`src/rtl/mc_pkg.sv`:
```
// Shared constants for the multicycle controller: state codes, ISA
// class and sub-op codes, datapath mux encodings and decode helpers.
package mc_pkg;

  typedef logic [4:0] state_t;

  localparam state_t S_FETCH    = 5'd0;
  localparam state_t S_DECODE   = 5'd1;
  localparam state_t S_MEM_ADDR = 5'd2;
  localparam state_t S_MEM_RD   = 5'd3;
  localparam state_t S_MEM_WR   = 5'd4;
  localparam state_t S_MEM_WB   = 5'd5;
  localparam state_t S_EXEC_I   = 5'd6;
  localparam state_t S_EXEC_R   = 5'd7;
  localparam state_t S_ALU_WB   = 5'd8;
  localparam state_t S_BRANCH   = 5'd9;
  localparam state_t S_JUMP     = 5'd10;
  localparam state_t S_LI       = 5'd11;
  localparam state_t S_LUI      = 5'd12;
  localparam state_t S_IMM_WB   = 5'd13;
  localparam state_t S_HALT     = 5'd14;
  localparam state_t S_TRAP     = 5'd15;

  localparam logic [1:0] CL_JMP = 2'b00;
  localparam logic [1:0] CL_REG = 2'b01;
  localparam logic [1:0] CL_BR  = 2'b10;
  localparam logic [1:0] CL_IMM = 2'b11;

  localparam logic [3:0] OP_NOP = 4'b0000;
  localparam logic [3:0] OP_LI  = 4'b1001;
  localparam logic [3:0] OP_LUI = 4'b1010;
  localparam logic [3:0] OP_LWI = 4'b1011;
  localparam logic [3:0] OP_SWI = 4'b1100;
  localparam logic [3:0] OP_LW  = 4'b1101;
  localparam logic [3:0] OP_SW  = 4'b1110;
  localparam logic [3:0] OP_ILL = 4'b1111;

  localparam logic [1:0] SRCB_REG  = 2'b00;
  localparam logic [1:0] SRCB_ONE  = 2'b01;
  localparam logic [1:0] SRCB_SEXT = 2'b10;
  localparam logic [1:0] SRCB_ZEXT = 2'b11;

  localparam logic [1:0] PCS_ALU = 2'b00;
  localparam logic [1:0] PCS_OUT = 2'b01;
  localparam logic [1:0] PCS_JMP = 2'b10;

  localparam logic [3:0] ALU_ADD  = 4'b0010;
  localparam logic [3:0] ALU_PASS = 4'b0000;

  function automatic logic is_load(logic [3:0] sub);
    return (sub == OP_LWI) || (sub == OP_LW);
  endfunction

  function automatic logic is_mem(logic [3:0] sub);
    return is_load(sub) || (sub == OP_SWI) || (sub == OP_SW);
  endfunction

endpackage

```
`src/rtl/mc_decode.sv`:
```
// Combinational instruction class decode: instr -> state after DECODE
// (FETCH for NOOP) and state after MEM_ADDR (MEM_RD or MEM_WR).
module mc_decode
  import mc_pkg::*;
#(
  parameter int IW = 32
) (
  input  logic [IW-1:0] instr,
  output state_t        dec_next,
  output state_t        mem_next
);

  logic [1:0] cls;
  logic [3:0] sub;
  logic       nop;
  logic       unused_bits;
  state_t     imm_next;

  assign cls = instr[IW-1:IW-2];
  assign sub = instr[IW-3:IW-6];
  assign nop = (cls == CL_JMP) && (sub == OP_NOP);
  assign unused_bits = ^instr[IW-7:0];

  always_comb begin
    imm_next = S_EXEC_I;
    if (sub == OP_LI)
      imm_next = S_LI;
    else if (sub == OP_LUI)
      imm_next = S_LUI;
    else if (is_mem(sub))
      imm_next = S_MEM_ADDR;
    else if (sub == OP_ILL)
      imm_next = S_TRAP;
  end

  always_comb begin
    dec_next = S_TRAP;
    unique case (1'b1)
      nop:                     dec_next = S_FETCH;
      (cls == CL_JMP) && !nop: dec_next = S_JUMP;
      cls == CL_REG:           dec_next = S_EXEC_R;
      cls == CL_BR:            dec_next = S_BRANCH;
      cls == CL_IMM:           dec_next = imm_next;
      default:                 dec_next = S_TRAP;
    endcase
  end

  assign mem_next = is_load(sub) ? S_MEM_RD : S_MEM_WR;

endmodule

```
`src/rtl/mc_ctrl_hs.sv`:
```
// Multicycle control unit with memory handshake, halt/run and trap.
// in: clk, reset, instr_in, mem_ready, run. out: state, datapath
// controls, PCSource, ALUSrcB, ALUOp, trap, busy.
module mc_ctrl_hs
  import mc_pkg::*;
#(
  parameter int IW      = 32,
  parameter int ALUOP_W = 4,
  parameter int STATE_W = 5
) (
  input  logic               clk,
  input  logic               reset,
  input  logic [IW-1:0]      instr_in,
  input  logic               mem_ready,
  input  logic               run,
  output logic [STATE_W-1:0] state,
  output logic               PCWrite,
  output logic               IorD,
  output logic               MemRead,
  output logic               MemWrite,
  output logic               IRWrite,
  output logic               MemtoReg,
  output logic               ALUSrcA,
  output logic               RegWrite,
  output logic               BranchType,
  output logic               LUI,
  output logic [1:0]         PCSource,
  output logic [1:0]         ALUSrcB,
  output logic [ALUOP_W-1:0] ALUOp,
  output logic               trap,
  output logic               busy
);

  state_t     st;
  state_t     nxt;
  state_t     fe;
  state_t     dec_next;
  state_t     mem_next;
  logic [3:0] sub;
  logic [3:0] alu_op;

  assign sub = instr_in[IW-3:IW-6];

  mc_decode #(.IW(IW)) u_dec (
    .instr    (instr_in),
    .dec_next (dec_next),
    .mem_next (mem_next)
  );

  // Every return to FETCH passes through the run check, so a halt
  // request parks before the next fetch starts.
  assign fe = run ? S_FETCH : S_HALT;

  always_comb begin
    nxt = st;
    case (st)
      S_FETCH:    if (mem_ready) nxt = S_DECODE;
      S_DECODE:   nxt = (dec_next == S_FETCH) ? fe : dec_next;
      S_MEM_ADDR: nxt = mem_next;
      S_MEM_RD:   if (mem_ready) nxt = S_MEM_WB;
      S_MEM_WR:   if (mem_ready) nxt = fe;
      S_MEM_WB:   nxt = fe;
      S_EXEC_I:   nxt = S_ALU_WB;
      S_EXEC_R:   nxt = S_ALU_WB;
      S_ALU_WB:   nxt = fe;
      S_BRANCH:   nxt = fe;
      S_JUMP:     nxt = fe;
      S_LI:       nxt = S_IMM_WB;
      S_LUI:      nxt = S_IMM_WB;
      S_IMM_WB:   nxt = fe;
      S_HALT:     if (run) nxt = S_FETCH;
      S_TRAP:     nxt = S_TRAP;
      default:    nxt = S_TRAP;
    endcase
  end

  always_ff @(posedge clk) begin
    if (reset)
      st <= S_FETCH;
    else
      st <= nxt;
  end

  always_comb begin
    PCWrite    = 1'b0;
    IorD       = 1'b0;
    MemRead    = 1'b0;
    MemWrite   = 1'b0;
    IRWrite    = 1'b0;
    MemtoReg   = 1'b0;
    ALUSrcA    = 1'b0;
    RegWrite   = 1'b0;
    BranchType = 1'b0;
    LUI        = 1'b0;
    PCSource   = PCS_ALU;
    ALUSrcB    = SRCB_REG;
    alu_op     = ALU_PASS;
    trap       = 1'b0;
    busy       = 1'b1;
    case (st)
      S_FETCH: begin
        MemRead = 1'b1;
        ALUSrcB = SRCB_ONE;
        alu_op  = ALU_ADD;
        PCWrite = mem_ready;
        IRWrite = mem_ready;
      end
      S_DECODE: ALUSrcB = SRCB_ZEXT;
      S_MEM_ADDR: begin
        ALUSrcA = 1'b1;
        ALUSrcB = SRCB_SEXT;
        alu_op  = ALU_ADD;
      end
      S_MEM_RD: begin
        MemRead = 1'b1;
        IorD    = 1'b1;
      end
      S_MEM_WR: begin
        MemWrite = 1'b1;
        IorD     = 1'b1;
      end
      S_MEM_WB: begin
        RegWrite = 1'b1;
        MemtoReg = 1'b1;
      end
      S_EXEC_I: begin
        ALUSrcA = 1'b1;
        ALUSrcB = SRCB_SEXT;
        alu_op  = sub;
      end
      S_EXEC_R: begin
        ALUSrcA = 1'b1;
        alu_op  = sub;
      end
      S_ALU_WB: RegWrite = 1'b1;
      S_BRANCH: begin
        PCWrite    = 1'b1;
        BranchType = 1'b1;
      end
      S_JUMP: begin
        PCWrite  = 1'b1;
        PCSource = PCS_JMP;
      end
      S_LI: begin
        ALUSrcB = SRCB_ZEXT;
        alu_op  = sub;
      end
      S_LUI: begin
        ALUSrcB = SRCB_ZEXT;
        alu_op  = sub;
        LUI     = 1'b1;
      end
      S_IMM_WB: RegWrite = 1'b1;
      S_HALT: busy = 1'b0;
      S_TRAP: begin
        trap = 1'b1;
        busy = 1'b0;
      end
      default: ;
    endcase
  end

  assign ALUOp = ALUOP_W'(alu_op);
  assign state = STATE_W'(st);

endmodule

```
`config.mk`:
```
export PLATFORM = ihp-sg13g2
export DESIGN_NAME = mc_ctrl_hs
export DESIGN_NICKNAME = d
export VERILOG_FILES = /design/src/rtl/mc_pkg.sv /design/src/rtl/mc_decode.sv /design/src/rtl/mc_ctrl_hs.sv
export SDC_FILE = /design/constraint.sdc
export NUM_CORES = 1
export LEC_CHECK = 0
export BUFFER_PORTS_ARGS = -buffer_cell sg13g2_buf_2
export CAP_MARGIN = 20
export CORE_UTILIZATION = 33
export DETAILED_ROUTE_END_ITERATION = 10
export PLACE_DENSITY = 0.66
export SYNTH_ARGS = -nofsm -noshare
export SYNTH_HDL_FRONTEND = slang
export SYNTH_SLANG_ARGS = --single-unit
```
`constraint.sdc`:
```
create_clock -name clk -period 1.2 [get_ports clk]
set_input_delay 0.24 -clock clk [delete_from_list [all_inputs] [get_ports clk]]
set_output_delay 0.24 -clock clk [all_outputs]
set_load 0.005 [all_outputs]
```
Word level (Yosys, flattened, before mapping)
Cells that the tools add are included.
Widths: inputs -> output; s select.
- bits in registers: 5
- bits of input ports: 36
- output and inout bits: 25
- word-level logic and storage cells: 82
- equal/unequal tests: 29
- multiplexer cells: 28
- reductions and logical operators: 24
- operator list (operator ; count):
    $pmux 5 s9 ; 1
    $eq 5x4->1 const B ; 8
    $mux 5 ; 8
    $eq 4x4->1 const B ; 7
    $pmux 5 s5 ; 1
    $eq 5x3->1 const B ; 4
    $reduce_or 2->1 ; 8
    $mux 1 ; 11
    $eq 5x2->1 const B ; 2
    $logic_not 5->1 ; 2
    $reduce_or 3->1 ; 3
    $mux 4 ; 2
    $ne 2x2->1 const B ; 4
    $pmux 4 s2 ; 1
    $pmux 2 s3 ; 1
    $eq 5x1->1 const B ; 1
    $reduce_or 5->1 ; 1
    $eq 2x2->1 const B ; 2
    $logic_not 4->1 ; 1
    $reduce_and 4->1 ; 1
    $reduce_or 4->1 ; 1
    $logic_or 1x1->1 ; 3
    $mux 3 ; 1
    $eq 2x1->1 const B ; 1
    other kinds (5) ; 6

Longest topological paths before layout
Gate-level depths: netlist of the first run.
- word-level depth: 11
- depth in mapped cells: 7
- gate-level depth less buffers: 5

Cells and area by module
A second synthesis of the first run with hierarchy kept.
- cells, all modules: 150
- area, all modules: 1665.5 µm²
- by module, submodules not included (module ; instances ; cells each ; area each (µm²) ; seq. area each (µm²)):
    mc_ctrl_hs ; 1 ; 121 ; 1400.6 ; 244.9
    mc_decode ; 1 ; 29 ; 264.9 ; 0.0

Least setup slack after synthesis of the first run
Ideal clock, no wire load.
- path type: register -> output
- from: register st[1], in the netlist state[1]
- to: output ALUOp[1]
- data arrival time: 0.751 ns
- data required time: 0.960 ns
- path slack: 0.209 ns
- stages on the path, launching flop included: 6
- path buffers: 1
- cell sequence: dfrbpq_1 -> buf_8 -> nand2b_1 -> nor2_1 -> a21o_1 -> a21o_1
- longest elaborated chain between the ends: 3
- elaborated cells on any way between the ends: 9
- classes of those cells: eq/ne (5); mux (1); reduce/logical (3)
- ends and longest elaborated chain (what ; RTL line ; source):
    start: declaration ; mc_ctrl_hs.sv:34 ; state_t st;
    start signal: assignment ; mc_ctrl_hs.sv:81 ; st <= nxt;
    $eq 5x4->1, or another cell as far along ; mc_ctrl_hs.sv:100 ; case (st)
    $reduce_or 4->1 (no source line) or $reduce_or 2->1 (tied branches) ; - ;
    $pmux 4 s2 (*) ; mc_ctrl_hs.sv:100 ;
    end: declaration ; mc_ctrl_hs.sv:29 ; output logic [ALUOP_W-1:0] ALUOp,
Every way passes the cells marked *; elsewhere a longest branch is shown, timed or not.

Final worst setup path of the first run
- from: register st[3], in the netlist state[3]
- to: output ALUSrcB[1]
- longest elaborated chain between the ends: 3
- elaborated cells on any way between the ends: 9
- classes of those cells: eq/ne (5); mux (1); reduce/logical (3)
- ends and longest elaborated chain (what ; RTL line ; source):
    $eq 5x4->1, or another cell as far along ; mc_ctrl_hs.sv:100 ;
    $reduce_or 3->1 (no source line) or $reduce_or 2->1 (tied branches) ; - ;
    $pmux 2 s3 (*) ; mc_ctrl_hs.sv:100 ;
    end: declaration ; mc_ctrl_hs.sv:28 ; output logic [1:0] ALUSrcB,
Marked as above.

==> results of run 1 <==
worst max-delay path, cell delays in order (launching register included):
cell and delay [ns]:
dfrbpq_2 0.23, buf_8 0.10, buf_1 0.07, nand2b_1 0.10
o21ai_1 0.11, nor2_1 0.05, a21oi_1 0.07, buf_2 0.09
cell usage in the layout, fill, tap and decap left out, drive strengths merged, types with 3 or more instances in the layout:
cell type  instances
buf               59
nor2              20
nand2b             9
nor3               9
o21ai              8
inv                8
nand3              6
a21oi              6
a221oi             5
nand2              5
and3               4
nand3b             4
and2               4
a22oi              4
dfrbpq             4
tiehi              4
nor2b              3
routing by layer:
| layer | global-route usage [%] | up-vias | share of wire (%) |
|---|---|---|---|
| Metal1 | - | 530 | - |
| Metal3 | 6.23 | 27 | 37 |
| Metal4 | 0 | 0 | 2.9 |
| Metal2 | 14.5 | 454 | 60 |
| Metal5 | 0 | - | 0 |
final timing paths:
check / depth (start not counted) / slack, ns / end / startpoint
hold / removal: 2 / 0.26 / state[2]$_SDFFE_PP0P_ / reset
hold reg to reg: 3 / 0.49 / state[0]$_SDFFE_PP0P_ / state[0]$_SDFFE_PP0P_
setup reg to reg: 6 / 0.08 / state[0]$_SDFFE_PP0P_ / state[2]$_SDFFE_PP0P_
setup / recovery: 7 / 0.01 / ALUSrcB[1] / state[3]$_SDFFE_PP0P_
stage by stage:
step,power (µW),worst slack (ns),area [µm²]
after global routing,1570,-0.0491,1810
after floorplan,1060,0.209,1490
after global placement,1240,0.0474,1680
after CTS,1370,-0.00623,1730
after detailed placement,1270,0.00963,1680
final,1440,0.0150,1810
final cells by class:
type | count | area (µm²) | area share, %
repair buffers | 56 | 490 | 27.0
inverters | 8 | 45.4 | 2.50
tie cells | 6 | 43.5 | 2.40
multi-input cells | 99 | 1010 | 55.4
clock buffers | 3 | 27.2 | 1.50
flip-flops and latches | 4 | 203 | 11.2
cells by family (layout without fill, tap and decap cells):
family,after synthesis,after routing,share of synthesized area [%]
flip-flops,4,4,13.4
AND/OR/NAND/NOR,72,72,45.9
other,2,6,0.991
XOR/XNOR,2,2,1.98
AO/OA/AOI/OAI,25,25,18.7
buffers and inverters,19,67,19.1
power breakdown:
| part | switching (µW) | internal [µW] | total, µW |
|---|---|---|---|
| registers | 60.3 | 265 | 325 |
| logic | 529 | 507 | 1040 |
| clock network | 28.2 | 48.6 | 76.9 |
repair_timing:
item	CTS	global route
resized for setup	4	10
pin swaps	0	5
setup buffers	2	6
endpoints found under the setup margin	10	15
==> metrics, run 1 <==
total wire length=3.68 mm; CTS H-tree depth=1; tap cell count=0; maximum fanout along the worst path=7; row count=17; RSZ-0062 raised after global routing=true; #FFs+latches synth=4; Synth Flop Type=dfrbpq_1; synth unique cells=33; fmax=844 MHz; number of global-route vias before repair=978; cts hold-fix bufs=0; area share of the largest cell type after synthesis=13.4%; cell count after placement=166; Slew Limit Fails=0; die height=102 µm; clock sink total=4; port buffer count=32; relative slew slack=91.6%; Via density=5.74; largest net degree at the start of global routing=9; max reg flops=4; Critical Path AT=0.95 ns; GRT Util Overall=4.89%; fin util=42.6%; Total Die Area=0.0103 mm²; Vias=1011; top cells by area, synth=dfrbpq_1, nor2_1, buf_8; Area Overhead vs Synth=23.9%; CTS buffer count=3; Die Width=102 µm; CTS tree=built; hold slack final=0.265 ns; share of layout cells above drive strength 1=32.4%; Peak VDD IR=0.00375 V; Root Buffer=buf_2; PD cells=793 mW/mm²; Leak Pwr=0.152 µW; Fin Setup TNS=0 ns; worst hold-check path type=in -> reg; non-filler cells, final=176; initial antenna violation count=0; clock transition at the registers of the reported paths=0.03 ns; Tmin final=1.19 ns; io pins=61; grt ovf=0; post-route DRC violation count=0; Routed Antenna Nets=0; crit path kind=reg -> out; CTS Buffer Depth=2; Metal3 wire len=1.35 mm; startpoint types=register; pins over their fanout limit=0; iteration-0 DRC count of the detailed router=63; final setup violation count=0; Initial Util=34.4%; Hold Vio Cnt, Final=0; Ys Warns=1; maxcap violations=0; first-pass GRT wire length=5.92 mm; fillers=315; Avg Inst Size Synth=11.8 µm²; hpwl dp=3.11 mm; average wire per standard cell=20.9 µm; WL Metal2=2.22 mm; top-count cell post-synth=nor2_1; Syn Std Cell Area=0.00146 mm²; routability-driven placement congestion ratio=0.489; core area=0.00426 mm²; Cells after Synth=124; Least-Margin Pin Slew=0.209 ns; sequential share of the synthesized area=13.4%; leading area contributor after synthesis=dfrbpq_1; Final Cycle Share=98.8%; Nets=214; status=finished clean; final setup skew=0.000425 ns; WP data required=0.96 ns; clock latency at the later pin of the worst-skew pair=0.13 ns; list of most frequent post-synthesis cells=nor2_1, nand2b_1, nor3_1; WL Metal4=108 µm; Setup crit end kind=primary output; Inserted Diodes=0; Initial DRT Pass Iterations=4
Note: power is estimated with default switching activity, not from simulation.
==> inputs of run 2 (changes only) <==
- clock period: 1.2 -> 1.4 ns (I/O delays scaled with it)
==> metrics, run 2 (same netlist as run 1, synthesis figures left out) <==
Via density=5.73; WP buf/inv=3; total wire length=3.62 mm; PD cells=685 mW/mm²; Top delay family on crit path=buffers and inverters; cell count after placement=164; Leak Pwr=0.165 µW; CTS Buffer Depth=2; worst hold-check path type=in -> reg; maxcap violations=0; Hold Vio Cnt, Final=0; Initial DRT Pass Iterations=4; post-route DRC violation count=0; Vias=962; non-filler cells, final=168; pins over their fanout limit=0; first-pass GRT wire length=5.88 mm; clock latency at the later pin of the worst-skew pair=0.14 ns; tap cell count=0; commonest non-fill, non-tap cell in the layout=buf_2; Routed Antenna Nets=0; hold slack final=0.295 ns; Nets=206; CTS H-tree depth=1; Final Cycle Share=91.6%; Setup crit end kind=primary output; Root Buffer=buf_2; startpoint types=register; max reg flops=4; Least-Margin Pin Slew=0.217 ns; fmax=779 MHz; Die Width=102 µm; Peak VDD IR=0.00478 V; port buffer count=32; final setup violation count=0; crit path kind=reg -> out; Tmin final=1.28 ns; Critical Path AT=1.00 ns; final setup skew=0.00248 ns; row count=17; GRT Util Overall=4.97%; status=finished clean; most frequent cells in the layout=buf_2, nor2_1, buf_1; CTS buffer count=3; crit path cell chain=buf_2 -> buf_2 -> nand3b_1 -> and2_1 -> o21ai_1 -> buf_2; relative slew slack=91.4%; largest stage delay on the critical path=0.21 ns; hpwl dp=3.13 mm; routability-driven placement congestion ratio=0.491; grt ovf=0; average wire per standard cell=21.5 µm; initial antenna violation count=0; Inserted Diodes=0; RSZ-0062 raised after global routing=false; die height=102 µm; core area=0.00426 mm²; clock sink total=4; Crit-path slowest cell=dfrbpq_2; WP data required=1.12 ns; io pins=61; Initial Util=34.4%; Fin Setup TNS=0 ns; most used cell, CP=buf_2; iteration-0 DRC count of the detailed router=98; Slew Limit Fails=0; maximum fanout along the worst path=6; Total Die Area=0.0103 mm²; clock transition at the registers of the reported paths=0.03 ns; largest net degree at the start of global routing=9; CTS tree=built; share of layout cells above drive strength 1=26.8%; number of global-route vias before repair=912; Area Overhead vs Synth=16.2%
## run 2: path summary, 6_finish.rpt
kind              depth (start not counted)               endpoint  slack [ns]                   from
setup reg to reg                          7  state[2]$_SDFFE_PP0P_        0.19  state[0]$_SDFFE_PP0P_
setup / recovery                          6             ALUSrcB[0]        0.12  state[3]$_SDFFE_PP0P_
hold / removal                            2  state[2]$_SDFFE_PP0P_        0.30                  reset
hold reg to reg                           2  state[2]$_SDFFE_PP0P_        0.46  state[2]$_SDFFE_PP0P_
## run 2: layout make-up
class                   count  area (µm²)
clock buffers               3        27.2
fillers                   294        2550
inverters                   8        43.5
multi-input cells          99         978
flip-flops and latches      4         198
tie cells                   6        43.5
repair buffers             48         412
## run 2: power breakdown
group / internal, µW / switching [µW]
sequential: 220 / 33.9
clock: 41.7 / 28.8
combinational: 385 / 456
## run 2: repair_timing
item / 4_1_cts / 5_1_grt
setup endpoints to repair: 0 / 7
setup buffers: 0 / 1
resized for setup: 0 / 4
hold buffers: 0 / 0
## run 2: metrics by stage
step | utilization, % | power [µW] | area (µm²) | setup WS, ns
2_1_floorplan | - | 908 | 1490 | 0.369
3_5_place_dp | 39.0 | 1080 | 1660 | 0.171
6_report | 40.0 | 1170 | 1700 | 0.117
4_1_cts | 39.6 | 1150 | 1690 | 0.0103
3_3_place_gp | 39.0 | 1060 | 1660 | 0.214
5_1_grt | 40.0 | 1270 | 1700 | 0.0275
## run 2: per-layer routing
layer	wire, µm	track usage, %
Metal4	74	0
Metal3	1330	6.33
Metal5	0	0
Metal2	2210	14.7
==> inputs of run 3 (changes only) <==
- CELL_PAD_IN_SITES_DETAIL_PLACEMENT: default -> 1
- CELL_PAD_IN_SITES_GLOBAL_PLACEMENT: default -> 2
- CORE_UTILIZATION: 33 -> 25
- PLACE_DENSITY: 0.66 -> 0.9
==> metrics, run 3 (same netlist as run 1, synthesis figures left out) <==
fin area=0.00169 mm²; Slew Limit Fails=0; crit path cell chain=nand2_2 -> o21ai_1 -> a21o_2 -> a21o_1 -> buf_2; max reg flops=4; reg2reg start=state[0]$_SDFFE_PP0P_; Routed Antenna Nets=0; share of layout cells above drive strength 1=29.6%; CTS tree=built; Reg2Reg Depth=6; Via density=5.79; GRT Util Overall=4.45%; Die Width=112 µm; Hold Vio Cnt, Final=0; reg-to-reg endpoint=state[2]$_SDFFE_PP0P_; final setup violation count=0; RSZ-0062 raised after global routing=true; footprint of the multi-input gates=987 µm²; CTS buffer count=3; Least-Margin Pin Slew=0.232 ns; Leak Pwr=0.223 µW; row count=19; status=finished clean; hpwl dp=3.25 mm; Nets=200; CTS Buffer Depth=2; Critical Path AT=1.03 ns; number of global-route vias before repair=976; core area=0.00545 mm²; routability-driven placement congestion ratio=0.504; non-filler cells, final=162; Worst Hold Path EP=state[2]$_SDFFE_PP0P_; die height=112 µm; initial antenna violation count=0; tap cell count=0; fmax=766 MHz; fin util=30.9%; post-route DRC violation count=0; crit path kind=reg -> out; cts hold-fix bufs=0; clock latency at the later pin of the worst-skew pair=0.15 ns; CTS H-tree depth=1; WP data required=1.12 ns; Root Buffer=buf_4; first-pass GRT wire length=6.23 mm; cell count of the worst hold path=2; average wire per standard cell=24.2 µm; fillers=450; Inserted Diodes=0; Vias=938; dpl ws=0.176 ns; Peak VDD IR=0.00347 V; io pins=61; Setup crit end kind=primary output; reg-to-reg setup timing slack=0.22 ns; relative slew slack=90.7%; PD cells=708 mW/mm²; maxcap violations=0; Final WS setup=0.0941 ns; most frequent cells in the layout=buf_2, nor2_1, nand2b_1; Final Cycle Share=93.3%; Crit-path slowest cell=dfrbpq_1; cell count after placement=159; dpl cell area=0.00163 mm²; clock sink total=4; Worst Min Path Start=reset; grt ovf=0; pins over their fanout limit=0; Initial DRT Pass Iterations=4; final setup skew=0.00142 ns; port buffer count=32; maximum fanout along the worst path=8; Area Overhead vs Synth=15.1%; largest net degree at the start of global routing=9; iteration-0 DRC count of the detailed router=49; Total Die Area=0.0124 mm²; Initial Util=26.9%; startpoint types=register; total wire length=3.93 mm; worst hold-check path type=in -> reg; clock transition at the registers of the reported paths=0.03 ns; Tmin final=1.31 ns; FF+latch area=200 µm²; largest stage delay on the critical path=0.27 ns; commonest non-fill, non-tap cell in the layout=buf_2
[run 3: layout make-up]
class | count | area share [%]
Clock buffer | 3 | 2.58
Tie cell | 6 | 2.58
Sequential cell | 4 | 11.8
Timing Repair Buffer | 42 | 21.9
Inverter | 8 | 2.58
Multi-Input combinational cell | 99 | 58.6
[run 3: metal layers]
layer / part of all wire, % / wire (µm) / up-vias / GRT usage [%]
Metal1: - / - / 503 / -
Metal2: 54 / 2140 / 433 / 10.9
Metal5: 0 / 0 / - / 0
Metal4: 0.076 / 3 / 0 / 0
Metal3: 45 / 1790 / 2 / 7.28
[run 3: per-stage QoR]
stage | total power [µW] | hold slack (ns) | TNS, ns
floorplan | 908 | 0.336 | 0
global placement | 1050 | 0.385 | 0
detailed placement | 1070 | 0.417 | 0
CTS | 1200 | 0.267 | 0
global route | 1310 | 0.272 | -0.0114
finish | 1190 | 0.268 | 0
[run 3: how the worst max path moves through the flow]
stage	end	slack, ns	startpoint
after floorplan	ALUOp[1]	0.37	state[1]$_SDFFE_PP0P_
after global placement	ALUOp[1]	0.21	state[3]$_SDFFE_PP0P_
after detailed placement	ALUOp[1]	0.18	state[0]$_SDFFE_PP0P_
after CTS	trap	0.04	state[1]$_SDFFE_PP0P_
after global routing	ALUOp[1]	-0.009	state[0]$_SDFFE_PP0P_
final	ALUOp[1]	0.09	state[0]$_SDFFE_PP0P_
[run 3: report_power, final]
group	switching (µW)	internal, µW
Combinational	435	373
Sequential	52.4	223
Clock	33.0	77.8
Total	520	673
[run 3: timing repair]
action,in CTS,in global routing
endpoints found under the hold margin,0,0
setup endpoints to repair,1,7
setup buffers,0,0
gates resized for setup,1,4
[run 3: critical path, delay by kind of cell, from the launching register on]
| kind | cells | cell delay, ns |
|---|---|---|
| buffers and inverters | 1 | 0.08 |
| DFF | 1 | 0.27 |
| and+or+nand+nor | 1 | 0.13 |
| AOI/OAI and AO/OA | 3 | 0.39 |
